$ cat src/rtl/fft_frame_arbiter_if.sv
// Stream bus shared by the two source FIFOs, the frame arbiter and the FFT sink.
interface fft_frame_arbiter_if #(parameter int DATA_W = 32);
  logic [1:0]        src_avail;
  logic [1:0]        src_ready;
  logic [1:0]        src_valid;
  logic [DATA_W-1:0] src_data0;
  logic [DATA_W-1:0] src_data1;
  logic [DATA_W-1:0] out_data;
  logic              out_valid;
  logic              out_ready;
  logic              out_sop;
  logic              out_eop;
  logic              out_channel;

  modport master (
    input  src_avail, src_valid, src_data0, src_data1, out_ready,
    output src_ready, out_data, out_valid, out_sop, out_eop, out_channel
  );

  modport slave (
    output src_avail, src_valid, src_data0, src_data1, out_ready,
    input  src_ready, out_data, out_valid, out_sop, out_eop, out_channel
  );
endinterface

$ cat src/rtl/fft_frame_arbiter.sv
// Round-robin frame arbiter: grants the FFT sink to one FIFO for a whole
// frame, tags sop/eop/channel, and hides the FIFO read latency in a
// 3-entry skid buffer so the FFT side sees ready-latency 0.
module fft_frame_arbiter #(
  parameter int DATA_W    = 32,
  parameter int FRAME_LEN = 1024,
  parameter int CNT_W     = 11
)(
  input  logic                clock,
  input  logic                reset_n,
  input  logic                enable,
  fft_frame_arbiter_if.master bus,
  output logic                frame_done,
  output logic                busy
);
  typedef enum logic [1:0] {IDLE, STREAM, DRAIN} state_t;
  typedef struct packed {
    logic [DATA_W-1:0] data;
    logic              sop;
    logic              eop;
  } beat_t;

  localparam int              LAST    = FRAME_LEN - 1;
  localparam logic [CNT_W:0]  FRAME_W = FRAME_LEN[CNT_W:0];
  localparam logic [CNT_W-1:0] FRAME_C = FRAME_LEN[CNT_W-1:0];
  localparam logic [CNT_W-1:0] LAST_C  = LAST[CNT_W-1:0];

  state_t           state, state_nxt;
  logic             grant, grant_nxt, last_grant;
  logic             inflight, eop_seen;
  logic [CNT_W-1:0] acc_cnt;
  logic [1:0]       occ, wr_ptr, rd_ptr;
  beat_t            skid [3];
  beat_t            head, in_beat;
  logic             rd_req, accept, pop, start, drain_done;

  function automatic logic [1:0] nxt_ptr(input logic [1:0] p);
    return (p == 2'd2) ? 2'd0 : p + 2'd1;
  endfunction

  // Read-request, accept and pop decisions for the current cycle.
  always_comb begin
    rd_req = (state == STREAM)
           && (({1'b0, acc_cnt} + (CNT_W+1)'(inflight)) < FRAME_W)
           && (({1'b0, occ} + {2'b0, inflight}) < 3'd3);
    accept       = (state == STREAM) && inflight && bus.src_valid[grant];
    in_beat.data = grant ? bus.src_data1 : bus.src_data0;
    in_beat.sop  = (acc_cnt == '0);
    in_beat.eop  = (acc_cnt == LAST_C);
    head         = skid[rd_ptr];
    pop          = (occ != 2'd0) && bus.out_ready;
    start        = (state == IDLE) && enable && (bus.src_avail != 2'b00);
    grant_nxt    = (bus.src_avail == 2'b11) ? ~last_grant : bus.src_avail[1];
    drain_done   = (state == DRAIN) && (occ == 2'd0) && eop_seen;
  end

  // Next-state logic.
  always_comb begin
    state_nxt = state;
    case (state)
      IDLE:    if (start) state_nxt = STREAM;
      STREAM:  if (acc_cnt == FRAME_C) state_nxt = DRAIN;
      DRAIN:   if (drain_done) state_nxt = IDLE;
      default: state_nxt = IDLE;
    endcase
  end

  // State, grant bookkeeping and frame counters.
  always_ff @(posedge clock or negedge reset_n) begin
    if (!reset_n) begin
      state      <= IDLE;
      grant      <= 1'b0;
      last_grant <= 1'b1;
      acc_cnt    <= '0;
      inflight   <= 1'b0;
      eop_seen   <= 1'b0;
      frame_done <= 1'b0;
    end else begin
      state      <= state_nxt;
      inflight   <= rd_req;
      frame_done <= drain_done;
      if (start) begin
        grant    <= grant_nxt;
        acc_cnt  <= '0;
        eop_seen <= 1'b0;
      end else begin
        if (accept) acc_cnt <= acc_cnt + CNT_W'(1);
        if (pop && head.eop) eop_seen <= 1'b1;
      end
      if (drain_done) last_grant <= grant;
    end
  end

  // Skid buffer: circular 3-entry store with explicit occupancy.
  always_ff @(posedge clock or negedge reset_n) begin
    if (!reset_n) begin
      for (int i = 0; i < 3; i++) skid[i] <= '0;
      wr_ptr <= 2'd0;
      rd_ptr <= 2'd0;
      occ    <= 2'd0;
    end else begin
      if (accept) begin
        skid[wr_ptr] <= in_beat;
        wr_ptr       <= nxt_ptr(wr_ptr);
      end
      if (pop) rd_ptr <= nxt_ptr(rd_ptr);
      case ({accept, pop})
        2'b10:   occ <= occ + 2'd1;
        2'b01:   occ <= occ - 2'd1;
        default: occ <= occ;
      endcase
    end
  end

  assign bus.src_ready   = grant ? {rd_req, 1'b0} : {1'b0, rd_req};
  assign bus.out_valid   = (occ != 2'd0);
  assign bus.out_data    = head.data;
  assign bus.out_sop     = head.sop & bus.out_valid;
  assign bus.out_eop     = head.eop & bus.out_valid;
  assign bus.out_channel = grant;
  assign busy            = (state != IDLE);
endmodule

$ cat src/flat_wrapper.sv
// flat-port wrapper written by rule: the top's interface ports become plain ports
module fft_frame_arbiter_flat 
#(
  parameter int DATA_W    = 32,
  parameter int FRAME_LEN = 1024,
  parameter int CNT_W     = 11
)
  (clock, reset_n, enable, frame_done, busy, bus_src_avail, bus_src_valid, bus_src_data0, bus_src_data1, bus_out_ready, bus_src_ready, bus_out_data, bus_out_valid, bus_out_sop, bus_out_eop, bus_out_channel);
  fft_frame_arbiter_if #(.DATA_W(DATA_W)) bus_i ();
  input  logic clock;
  input  logic reset_n;
  input  logic enable;
  output logic frame_done;
  output logic busy;
  input wire logic [$bits(bus_i.src_avail)-1:0] bus_src_avail;
  input wire logic [$bits(bus_i.src_valid)-1:0] bus_src_valid;
  input wire logic [$bits(bus_i.src_data0)-1:0] bus_src_data0;
  input wire logic [$bits(bus_i.src_data1)-1:0] bus_src_data1;
  input wire logic [$bits(bus_i.out_ready)-1:0] bus_out_ready;
  output wire logic [$bits(bus_i.src_ready)-1:0] bus_src_ready;
  output wire logic [$bits(bus_i.out_data)-1:0] bus_out_data;
  output wire logic [$bits(bus_i.out_valid)-1:0] bus_out_valid;
  output wire logic [$bits(bus_i.out_sop)-1:0] bus_out_sop;
  output wire logic [$bits(bus_i.out_eop)-1:0] bus_out_eop;
  output wire logic [$bits(bus_i.out_channel)-1:0] bus_out_channel;
  assign bus_i.src_avail = bus_src_avail;
  assign bus_i.src_valid = bus_src_valid;
  assign bus_i.src_data0 = bus_src_data0;
  assign bus_i.src_data1 = bus_src_data1;
  assign bus_i.out_ready = bus_out_ready;
  assign bus_src_ready = bus_i.src_ready;
  assign bus_out_data = bus_i.out_data;
  assign bus_out_valid = bus_i.out_valid;
  assign bus_out_sop = bus_i.out_sop;
  assign bus_out_eop = bus_i.out_eop;
  assign bus_out_channel = bus_i.out_channel;
  fft_frame_arbiter #(.DATA_W(DATA_W), .FRAME_LEN(FRAME_LEN), .CNT_W(CNT_W)) u_core (.clock(clock), .reset_n(reset_n), .enable(enable), .bus(bus_i), .frame_done(frame_done), .busy(busy));
endmodule
$ cat config.mk
export PLATFORM = asap7
export DESIGN_NAME = fft_frame_arbiter_flat
export DESIGN_NICKNAME = d
export VERILOG_FILES = /design/src/rtl/fft_frame_arbiter_if.sv /design/src/rtl/fft_frame_arbiter.sv /design/src/flat_wrapper.sv
export SDC_FILE = /design/constraint.sdc
export NUM_CORES = 1
export LEC_CHECK = 0
export BUFFER_PORTS_ARGS = -buffer_cell BUFx2_ASAP7_75t_R
export CAP_MARGIN = 30
export CORE_MARGIN = 1
export CORE_UTILIZATION = 45
export CORNER = BC
export DETAILED_ROUTE_END_ITERATION = 10
export GPL_TIMING_DRIVEN = 0
export PLACE_DENSITY_LB_ADDON = 0.15
export SLEW_MARGIN = 20
export SYNTH_ARGS = -nofsm -noshare
export SYNTH_HDL_FRONTEND = slang
export SYNTH_SLANG_ARGS = --single-unit
$ cat constraint.sdc
# times in ps, capacitances in fF
create_clock -name clock -period 280 [get_ports clock]
set_input_delay 84 -clock clock [delete_from_list [all_inputs] [get_ports clock]]
set_output_delay 84 -clock clock [all_outputs]
set_load 1 [all_outputs]
# After elaboration in Yosys (flattened, before gate mapping)
# Index checks and enable logic that the tools add are counted.
[word_totals]
word_cells = 92
register_bits = 126
[classes]
mux = 22
bitwise = 5
eq_ne = 12
n_addsub = 7
n_reduce_logical = 21
n_lt_le_gt_ge = 6
[ops]
columns = ["op", "n"]
rows = [
  ["$bwmux W102", 1],
  ["$mux W34", 3],
  ["$bmux W34 S2", 1],
  ["$demux W34 S2", 1],
  ["$mux W32", 1],
  ["$mux W11", 2],
  ["$add A11 B1 Y12", 1],
  ["$lt A12 B11 Y1 const B", 1],
  ["$mux W2", 6],
  ["$reduce_bool A2 Y1", 6],
  ["$add A11 B1 Y11 const B", 1],
  ["$eq A11 B10 Y1 const B", 1],
  ["$eq A11 B11 Y1 const B", 1],
  ["$logic_and A1 B1 Y1", 11],
  ["$logic_not A11 Y1", 1],
  ["$eq A2 B2 Y1 const B", 5],
  ["$add A2 B1 Y2 const B", 3],
  ["$ge A3 B3 Y1 const B", 2],
  ["$not A2 Y3", 2],
  ["$pmux W2 S3", 1],
  ["$mux W1", 5],
  ["$eq A2 B1 Y1 const B", 2],
  ["$logic_not A2 Y1", 2],
  ["$ne A2 B1 Y1 const B", 2],
  ["10 further kinds", 11],
]

# Depth between registers and ports, before layout
# Gate-level depths: netlist (run 1).
[logic_depth]
word_depth = 7
depth_mapped = 8
mapped_depth_nobuf = 5

# Worst setup path before layout (run 1)
# Ideal clock, no wire load.
[synth_timing]
kind = "reg2out"
start = "reg u_core.acc_cnt[0]"
end = "out bus_src_ready[0]"
arrival_ps = 175.6
path_slack_ps = 20.4
required_time_ps = 196.0
path_stages_with_launch = 6
path_buffers = 0
cell_sequence = "DFFASRHQNx1 -> OR3x1 -> OR4x1 -> OR3x1 -> AO21x1 -> AND3x1"
[synth_between]
elab_chain_len = 5
[synth_lines]
columns = ["item", "line_no", "text"]
rows = [
  ["from (decl)", "fft_frame_arbiter.sv:31", "logic [CNT_W-1:0] acc_cnt;"],
  ["from (signal assigned)", "fft_frame_arbiter.sv:87", "if (accept) acc_cnt <= acc_cnt + CNT_W'(1);"],
  ["$add A11 B1 Y12", "fft_frame_arbiter.sv:44", "&& (({1'b0, acc_cnt} + (CNT_W+1)'(inflight)) < FRAME_W)"],
  ["$lt A12 B11 Y1", "fft_frame_arbiter.sv:44", ""],
  ["$logic_and A1 B1 Y1", "fft_frame_arbiter.sv:44", ""],
  ["$logic_and A1 B1 Y1", "fft_frame_arbiter.sv:45", "&& (({1'b0, occ} + {2'b0, inflight}) < 3'd3);"],
  ["$mux W2", "fft_frame_arbiter.sv:115", "assign bus.src_ready = grant ? {rd_req, 1'b0} : {1'b0, rd_req};"],
  ["to (decl)", "flat_wrapper.sv:20", "output wire logic [$bits(bus_i.src_ready)-1:0] bus_src_ready;"],
]
# No other way between the ends.

# Worst setup path after layout (run 1)
[layout_timing]
start = "reg u_core.acc_cnt[1]"
end = "out bus_src_ready[0]"
# Same word-level chain as after synthesis.

==> run_results.csv, run 1 <==
group,metric,value,unit
flow_run,drv_cap,0,
sta,period_needed,321.8,ps
final_layout,finalNetCount,1065,
worst_setup_path,startpoint,"u_core.acc_cnt[1]",
worst_setup_path,cp_max_fo,3,
synthesis,synth_commonest_cells,"141 x NAND2x1, 126 x DFFASRHQNx1, 102 x OA21x2, 74 x AO21x1, 74 x INVx1",
route,routedWlPerCell,2.067,microns
final_layout,drive_above_1_share,0.4124,
sta,fmax,3.108,GHz
synthesis,ys.flop_type,"DFFASRHQNx1",
die,core,222.1,sq um
sta,fin_skew,3.929,ps
route,detail-route-antenna-nets,0,
worst_setup_path,crit_type,"register to output port",
die,rows,55,
synthesis,yosysTopAreaCell,"DFFASRHQNx1",
synthesis,ys_ff_latch,126,
route,wl_m4,231,microns
power,ir_worst_vdd,0.008335,V
worst_setup_path,cp.required,196,ps
sta,min_period_over_period,1.149,
worst_setup_path,critPathMaxStageDelay,45,ps
worst_setup_path,crit_path_cell_trace,"OR3x1 -> OR4x1 -> OR3x2 -> AO21x1 -> AND3x1 -> BUFx3",
synthesis,yosys_warnings,1,
status,violations,"setup timing",
route,viasPerCell,6.603,
placement,dp_cells,1062,
sta,tightest_slew,119.1,ps
status,status,"finished, violations left",
power,pwr_density_cell,34540,nW/um^2
clock_tree,clk_pin_slew,11,ps
worst_setup_path,crit_path_start_kind,"register",
synthesis,syn_inst,714,
synthesis,synth_area_leaders,"DFFASRHQNx1 47%, NAND2x1 12%, OA21x2 10%",
route,dr_wl_m3,1.117,mm
route,drt-m2-wl,898,microns
power,power.switching,1.421,mW
sta,drv_slew,0,
clock_tree,cts.sinks,126,
worst_setup_path,arrival,238,ps
power,internal-power,3.023,mW
die,io_pins,112,
clock_tree,cts-root-buf,"BUFx4",
route,drtIter0Drc,130,
placement,place.gp.congestion,0.5461,
clock_tree,cts-buffers-inserted,17,
grt,grt_util_all_layers,0.1012,
route,firstDrtPassIters,4,
grt,grt_pass1_vias,6821,
worst_setup_path,end_kind,"output port",
final_layout,area_growth,27.18,%
power,comb_power_share,0.505,
power,swShare,0.3198,
final_layout,diodes,0,
synthesis,netlist_area,101.2,sq um
sta,maxSlewHeadroom,0.6279,
sta,setup_viol,36,
power,p_leak,75.19,nW
sta,rsz0062_at_grt,"yes",
die,die_width,16.99,microns
final_layout,post-route-util,0.5793,
route,dr_total_vias,7356,
worst_setup_path,r2r_slack,56,ps
power,clkPwrFrac,0.183,
placement,io_buffers,111,
sta,setup_slack,-41.78,ps
route,wl,2.303,mm
worst_setup_path,critical_path_buf_inv_count,1,
clock_tree,cts_tree,"built",
worst_setup_path,r2r-start,"u_core.bus.out_channel",
synthesis,avgSynthCellArea,0.1417,sq um
synthesis,yosysMostFrequentCell,"NAND2x1",
sta,hold_violations,0,
grt,grt_pass1_wl,3.634,mm
clock_tree,htreeDepth,4,
clock_tree,clk_path_buf_depth,2,
synthesis,synthArstFlopShare,1.000,
worst_hold_path,hold_class,"primary input to async pin",
worst_setup_path,regToRegEndpoint,"u_core.skid[65]",
power,power_frac_seq,0.312,
final_layout,fin_cells,1114,
route,drc,0,
die,die_h,16.99,microns
synthesis,synthDistinctLibCells,26,
worst_setup_path,cp_top_family,"simple AND/OR/NAND/NOR gates",
placement,place_hpwl,1.573,mm
grt,grt_remaining_overflow,0,
synthesis,synth_top_cell_area_share,0.4721,
die,dieArea,288.8,sq um
worst_setup_path,crit_path_top_delay_cell,"DFFASRHQNx1",
worst_setup_path,r2r_cells,8,
synthesis,ys_seq_area_frac,0.4721,
clock_tree,insertion_delay,62,ps
grt,grt_start_max_net_pins,45,
die,initial_core_util,0.4555,
-- through the flow --
| step | power, mW | hold slack [ps] | setup WS [ps] | cell area (sq um) | TNS (ps) |
|---|---|---|---|---|---|
| 4_1_cts | 4.476 | 33.67 | -41.26 | 129.1 | -833.1 |
| 2_1_floorplan | 2.962 | 38.75 | 20.38 | 106.6 | 0 |
| 3_5_place_dp | 3.375 | 40.24 | -6.816 | 118.6 | -13.08 |
| 6_report | 4.444 | 30.65 | -41.78 | 128.7 | -678.2 |
| 3_3_place_gp | 3.370 | 40.07 | -33.44 | 117.9 | -45.90 |
| 5_1_grt | 4.592 | 28.12 | -50.53 | 128.7 | -938.2 |
-- sequential cells by signal, summed over array words and instances (netlist names), 2 cells and up --
signal and flops:
u_core.acc_cnt 11, u_core.occ 2, u_core.rd_ptr 2, u_core.skid 102, u_core.state 2, u_core.wr_ptr 2
-- kinds of logic (layout without fill, tap and decap cells) --
family / after synthesis / count (layout) / synth area share
simple gates: 224 / 224 / 0.1954
flops: 126 / 126 / 0.4721
compound gates: 230 / 230 / 0.2291
xor+xnor: 6 / 6 / 0.009511
buf+inv: 127 / 292 / 0.09339
other cells: 1 / 126 / 0.0004323
-- layout by cell type (no fill, tap or decap), types with 2 or more instances in the layout --
| master | n |
|---|---|
| BUFx12 | 5 |
| XOR2x2 | 3 |
| BUFx2 | 89 |
| OA21x2 | 102 |
| OR2x2 | 2 |
| BUFx12f | 11 |
| NAND2x1 | 140 |
| OA211x2 | 40 |
| OR4x1 | 8 |
| AND3x1 | 11 |
| INVx3 | 3 |
| BUFx8 | 5 |
| TIEHIx1 | 126 |
| AOI21x1 | 3 |
| BUFx3 | 52 |
| BUFx4f | 4 |
| OAI21x1 | 11 |
| AND4x1 | 2 |
| NOR2x1 | 9 |
| BUFx10 | 16 |
| XNOR2x2 | 3 |
| BUFx16f | 2 |
| AND2x2 | 43 |
| DFFASRHQNx1 | 126 |
| BUFx4 | 2 |
| OR3x1 | 5 |
| BUFx6f | 28 |
| INVx1 | 74 |
| AO21x1 | 74 |
-- metal layers --
| layer | share of wire | GRT usage |
|---|---|---|
| M2 | 0.39 | 0.2390 |
| M3 | 0.49 | 0.2030 |
| M4 | 0.10 | 0.03410 |
| M5 | 0.024 | 0.02037 |
| M6 | 0 | 0 |
| M7 | 0 | 0 |
-- worst register-to-register path: stages (launching register included) --
cell	delay (ps)
DFFASRHQNx1	42
BUFx6f	19
INVx3	15
AOI21x1	30
OR4x1	35
BUFx6f	17
BUFx4f	23
NAND2x1	12
OA21x2	17
-- power by group through the flow --
stage	registers (mW)	clock network, mW	logic, mW
floorplan	1.39	0	1.57
global placement	1.42	0	1.95
detailed placement	1.41	0	1.96
CTS	1.39	0.818	2.27
global route	1.41	0.840	2.35
finish	1.39	0.813	2.24
-- area by class of cell --
type,instances,area (sq um)
repair buffers,137,12.07
flip-flops and latches,126,47.76
tie cells,126,5.511
multi-input cells,460,44.05
plain buffers,49,7.071
clock inverters,2,0.1458
well taps,110,3.208
fillers,1278,93.46
clock buffers,28,5.482
inverters,76,3.368
-- how the worst max path moves through the flow --
stage	slack, ps	cells past startpoint	to
6_report	-42	6	bus_src_ready[0]
3_5_place_dp	-7	6	bus_src_ready[0]
2_1_floorplan	20	5	bus_src_ready[0]
3_3_place_gp	-33	1	u_core.last_grant
5_1_grt	-51	6	bus_src_ready[0]
4_1_cts	-41	6	bus_src_ready[0]
-- what timing repair did --
item | CTS | global route
resized for setup | 96 | 5
cloned | 7 | 0
endpoints found under the setup margin | 36 | 36
hold buffers | 0 | 0
pin swaps | 13 | 7
setup buffers | 16 | 4
Note: power is estimated with default switching activity, not from simulation.
==> run 2: changes to the inputs <==
CORE_UTILIZATION = 55   (was 45)
==> run 2 against run 1 <==
- the run still ends with setup timing unresolved
- largest cell class unchanged
- critical endpoint unchanged
- worst hold slack worse by 2.4 ps
- sequential share of layout area unchanged
- count of clock-buffer cells in the layout grew 2
- register-to-register slack gained 2 ps
- critical path type unchanged
- total power down 0.17%
==> run_results.csv, run 2 (same netlist as run 1, synthesis figures left out) <==
group,metric,value,unit
route,wl,2.184,mm
flow_run,drv_cap,0,
worst_setup_path,r2r_slack,58,ps
die,die_h,15.56,microns
final_layout,layout_common_cells,"141 x NAND2x1, 126 x DFFASRHQNx1, 126 x TIEHIx1",
worst_setup_path,cp_top_family,"simple AND/OR/NAND/NOR gates",
final_layout,fin_cells,1105,
sta,setup_slack,-39.01,ps
route,firstDrtPassIters,4,
worst_setup_path,arrival,235,ps
placement,dpl_cell_area,118.2,sq um
die,io_pins,112,
die,rows,49,
worst_setup_path,crit_type,"register to output port",
worst_setup_path,crit_path_top_delay_cell,"DFFASRHQNx1",
status,violations,"setup timing",
worst_setup_path,cp_max_fo,3,
final_layout,layout_commonest_cell,"NAND2x1",
power,power.switching,1.415,mW
placement,dpl_worst_slack,-5.499,ps
worst_hold_path,hold_class,"primary input to async pin",
final_layout,design_area,128.7,sq um
sta,min_period_over_period,1.139,
clock_tree,cts-buffers-inserted,17,
clock_tree,clk_path_buf_depth,2,
route,dr_total_vias,7361,
worst_setup_path,r2r_cells,8,
status,status,"finished, violations left",
power,p_leak,75.67,nW
clock_tree,clk_pin_slew,11,ps
worst_setup_path,regToRegEndpoint,"u_core.skid[63]",
power,ir_worst_vdd,0.008115,V
sta,period_needed,319.0,ps
route,viasPerCell,6.662,
final_layout,regMostFlops,"u_core.skid",
clock_tree,cts_tree,"built",
power,pwr_density_cell,34480,nW/um^2
worst_setup_path,cp.required,196,ps
placement,place_hpwl,1.518,mm
placement,io_buffers,111,
clock_tree,htreeDepth,4,
grt,grt_util_all_layers,0.1128,
route,detail-route-antenna-nets,0,
clock_tree,cts.sinks,126,
sta,fmax,3.135,GHz
final_layout,area_growth,27.18,%
sta,maxSlewHeadroom,0.6575,
power,clkPwrFrac,0.180,
grt,grt_pass1_wl,3.463,mm
final_layout,drive_above_1_share,0.4131,
final_layout,reg_top3,"u_core.skid: 102 flops, u_core.acc_cnt: 11 flops",
route,dr_wl_m3,1.114,mm
clock_tree,insertion_delay,62,ps
worst_setup_path,end_kind,"output port",
route,drt-m2-wl,763,microns
sta,hold_violations,0,
worst_setup_path,critPathMaxStageDelay,44,ps
grt,grt_remaining_overflow,0,
sta,fin_skew,3.596,ps
power,internal-power,3.021,mW
power,comb_power_share,0.508,
die,initial_core_util,0.5665,
placement,place.gp.congestion,0.5681,
worst_setup_path,crit_path_cell_trace,"OR3x1 -> OR4x1 -> OR3x2 -> AO21x1 -> AND3x1 -> BUFx3",
route,drc,0,
worst_setup_path,r2r-start,"u_core.bus.out_channel",
die,die_width,15.56,microns
final_layout,finalNetCount,1066,
placement,dp_cells,1050,
final_layout,largest_reg_flops,102,
sta,tightest_slew,109.6,ps
route,routedWlPerCell,1.976,microns
sta,fin_tns_setup,-787.7,ps
grt,grt_pass1_vias,6818,
die,core,178.6,sq um
clock_tree,cts-root-buf,"BUFx4",
worst_setup_path,crit_path_start_kind,"register",
power,power_frac_seq,0.312,
final_layout,diodes,0,
die,dieArea,242.2,sq um
sta,drv_slew,0,
sta,rsz0062_at_grt,"yes",
worst_setup_path,critical_path_buf_inv_count,1,
grt,grt_start_max_net_pins,47,
route,drtIter0Drc,169,
sta,setup_viol,36,
route,wl_m4,244,microns
power,swShare,0.3190,
worst_setup_path,path_depth,6,
==> run 2: cell types whose count changed in the layout (fill, tap and decap cells not counted), moves of 2 or more <==
cell     delta
BUFx12f     +2
BUFx12      -3
BUFx8       +3
BUFx2       +2
==> run 2: worst max-delay path by stage <==
stage | from | end
final | u_core.acc_cnt[1] | bus_src_ready[0]
after global routing | u_core.acc_cnt[1] | bus_src_ready[0]
after CTS | u_core.acc_cnt[1] | bus_src_ready[0]
after detailed placement | u_core.acc_cnt[0] | bus_src_ready[0]
after global placement | reset_n | u_core.last_grant
after floorplan | u_core.acc_cnt[0] | bus_src_ready[0]
==> run 2: per-layer routing <==
layer | global-route usage | vias to the layer above | part of all wire
M1 | - | 2769 | -
M6 | 0 | 0 | 0
M2 | 0.2603 | 3992 | 0.35
M7 | 0 | - | 0
M4 | 0.03023 | 80 | 0.11
M3 | 0.2323 | 520 | 0.51
M5 | 0.02922 | 0 | 0.028
==> run 2: worst reg2reg max path, stage by stage (launching register included) <==
cell	delay, ps
DFFASRHQNx1	42
BUFx6f	19
INVx3	14
AOI21x1	29
OR4x1	34
BUFx6f	17
BUFx4f	24
NAND2x1	13
OA21x2	17
==> run 2: area by class of cell <==
class	instances	area [sq um]
Tap cell	98	2.858
Sequential cell	126	47.76
Clock inverter	2	0.1604
Timing Repair Buffer	136	12.19
Clock buffer	30	5.453
Multi-Input combinational cell	460	43.93
Fill cell	946	49.94
Tie cell	126	5.511
Inverter	76	3.368
Buffer	51	7.436
==> run 2: stage by stage <==
| stage | utilization | power (mW) | hold WS (ps) |
|---|---|---|---|
| after floorplan | - | 2.962 | 38.75 |
| after global routing | 0.7204 | 4.570 | 28.11 |
| after global placement | 0.6584 | 3.351 | 40.03 |
| after detailed placement | 0.6620 | 3.363 | 40.36 |
| final | 0.7204 | 4.436 | 28.28 |
| after CTS | 0.7198 | 4.434 | 32.12 |
==> run 2: timing repair <==
item	4_1_cts	5_1_grt
setup endpoints to repair	36	36
pin swaps	11	2
setup buffers	17	0
hold buffers	0	0
resized for setup	94	1
gates cloned	6	0
==> run 2: power by group through the flow <==
stage          combinational (mW)  clock (mW)  sequential, mW
6_report                     2.25       0.798            1.39
5_1_grt                      2.34       0.821            1.40
4_1_cts                      2.25       0.800            1.38
2_1_floorplan                1.57           0            1.39
3_3_place_gp                 1.93           0            1.42
3_5_place_dp                 1.95           0            1.41
==> run 3: changes to the inputs <==
RECOVER_POWER = 50   (was unset)
SKIP_LAST_GASP = 1   (was unset)
==> run 3 against run 2 <==
- first-iteration DRC count decreased by 2.4%
- total power decreased by 0.19%
- via count hardly changed
- fmax hardly changed
- clock skew barely moved
- highest routed layer unchanged
- the flow still finishes with violations (setup timing)
- global-route usage about the same
- die area stayed put
- wire length about the same
- sequential power hardly changed
- critical path type unchanged
==> run_results.csv, run 3 (same netlist as run 1, synthesis figures left out) <==
group,metric,value,unit
worst_setup_path,crit_type,"register to output port",
final_layout,largest_reg_flops,102,
grt,grt_remaining_overflow,0,
sta,drv_slew,0,
power,finalPower,4.428,mW
power,swShare,0.3194,
final_layout,n_fill_cell,952,
route,routedWlPerCell,1.977,microns
status,status,"finished, violations left",
worst_setup_path,regToRegEndpoint,"u_core.skid[63]",
worst_setup_path,end_kind,"output port",
clock_tree,cts-root-buf,"BUFx4",
die,initial_core_util,0.5665,
worst_setup_path,crit_path_start_kind,"register",
route,dr_total_vias,7365,
clock_tree,clk_path_buf_depth,2,
route,firstDrtPassIters,4,
worst_setup_path,r2r-start,"u_core.state[1]",
worst_setup_path,cp.required,196,ps
die,io_pins,112,
final_layout,post-route-util,0.7173,
route,viasPerCell,6.665,
worst_setup_path,r2r_slack,59,ps
final_layout,diodes,0,
sta,fmax,3.135,GHz
sta,min_period_over_period,1.139,
power,ir_worst_vdd,0.008118,V
worst_setup_path,cp_max_fo,3,
flow_run,drv_cap,0,
route,drc,0,
power,internal-power,3.014,mW
final_layout,area_growth,26.63,%
sta,rsz0062_at_grt,"yes",
worst_setup_path,arrival,235,ps
status,violations,"setup timing",
placement,place.gp.congestion,0.5681,
grt,grt_pass1_wl,3.458,mm
sta,setup_slack,-38.98,ps
clock_tree,cts.sinks,126,
sta,maxSlewHeadroom,0.4628,
sta,setup_viol,36,
die,die_h,15.56,microns
placement,io_buffers,111,
final_layout,reg_top3,"u_core.skid: 102 flops, u_core.acc_cnt: 11 flops",
power,comb_power_share,0.507,
clock_tree,clk_pin_slew,11,ps
clock_tree,cts_tree,"built",
final_layout,layout_common_cells,"141 x NAND2x1, 126 x DFFASRHQNx1, 126 x TIEHIx1",
clock_tree,htreeDepth,4,
sta,tightest_slew,171.9,ps
power,p_leak,75.02,nW
power,power_frac_seq,0.313,
worst_hold_path,hold_class,"primary input to async pin",
sta,hold_violations,0,
clock_tree,cts-buffers-inserted,17,
power,clkPwrFrac,0.180,
placement,place_hpwl,1.518,mm
worst_setup_path,r2r_cells,8,
sta,period_needed,319.0,ps
clock_tree,insertion_delay,62,ps
final_layout,layout_commonest_cell,"NAND2x1",
clock_tree,ctsHoldBuffers,0,
grt,grt_start_max_net_pins,47,
power,pwr_density_cell,34560,nW/um^2
die,rows,49,
final_layout,design_area,128.1,sq um
die,die_width,15.56,microns
route,wl,2.185,mm
placement,dpl_cell_area,118.2,sq um
grt,grt_util_all_layers,0.1127,
route,drtIter0Drc,165,
grt,grt_pass1_vias,6817,
route,detail-route-antenna-nets,0,
final_layout,finalNetCount,1066,
die,core,178.6,sq um
final_layout,regMostFlops,"u_core.skid",
power,power.switching,1.414,mW
sta,fin_skew,3.609,ps
die,dieArea,242.2,sq um
final_layout,drive_above_1_share,0.4131,
-- run 3: cell types whose count changed in the layout (fill, tap and decap cells not counted) --
cell and delta:
BUFx2 +6, BUFx3 -4, BUFx16f -2
-- run 3: worst max-delay path, stage by stage (launching register included) --
cell	delay, ps
DFFASRHQNx1	44
OR3x1	27
OR4x1	29
OR3x2	27
AO21x1	19
AND3x1	14
BUFx3	13
-- run 3: per-layer routing --
layer  track usage  routed length [microns]  part of all wire  vias to the layer above
M7               0                        0                 0                        -
M6               0                        0                 0                        0
M5         0.02939                       60             0.027                        0
M4         0.02991                      240              0.11                       79
M3          0.2316                     1115              0.51                      518
M2          0.2609                      768              0.35                     3999
M1               -                        -                 -                     2769
-- run 3: per-stage QoR --
| step | setup TNS (ps) | hold slack [ps] | setup WS, ps | cells |
|---|---|---|---|---|
| floorplan | 0 | 38.75 | 20.38 | 839 |
| global route | -1085 | 38.45 | -49.73 | 1105 |
| detailed placement | -10.78 | 40.36 | -5.499 | 1050 |
| CTS | -859.7 | 32.12 | -42.10 | 1105 |
| global placement | -40.36 | 40.03 | -29.86 | 1048 |
| finish | -803.1 | 37.98 | -38.98 | 1105 |
-- run 3: cell type report --
cell class	count	area (sq um)	share of cell area
sequential	126	47.76	0.3728
buffer	51	7.436	0.05804
clock inverter	2	0.1604	0.001252
tap	98	2.858	0.02231
clock buffer	30	5.453	0.04256
inverter	76	3.368	0.02629
multi-input combinational	460	43.93	0.3429
timing repair buffer	136	11.63	0.09082
tie	126	5.511	0.04302
-- run 3: repair_timing --
| action | CTS | global route |
|---|---|---|
| pin swaps | 11 | 2 |
| setup buffers | 17 | 0 |
| resized for setup | 82 | 10 |
| endpoints found under the setup margin | 36 | 36 |
| cloned | 6 | 0 |
-- run 3: power groups by stage --
stage          clock (mW)  sequential (mW)  combinational [mW]
2_1_floorplan           0             1.39                1.57
3_3_place_gp            0             1.42                1.93
3_5_place_dp            0             1.41                1.95
4_1_cts             0.800             1.38                2.23
5_1_grt             0.821             1.41                2.33
6_report            0.798             1.39                2.24
-- run 3: worst max-delay path by stage --
stage / from / to / slack (ps) / depth (start not counted)
final: u_core.acc_cnt[1] / bus_src_ready[0] / -39 / 6
after floorplan: u_core.acc_cnt[0] / bus_src_ready[0] / 20 / 5
after CTS: u_core.acc_cnt[1] / bus_src_ready[0] / -42 / 6
after detailed placement: u_core.acc_cnt[0] / bus_src_ready[0] / -5 / 6
after global routing: u_core.acc_cnt[1] / bus_src_ready[0] / -50 / 6
after global placement: reset_n / u_core.last_grant / -30 / 1
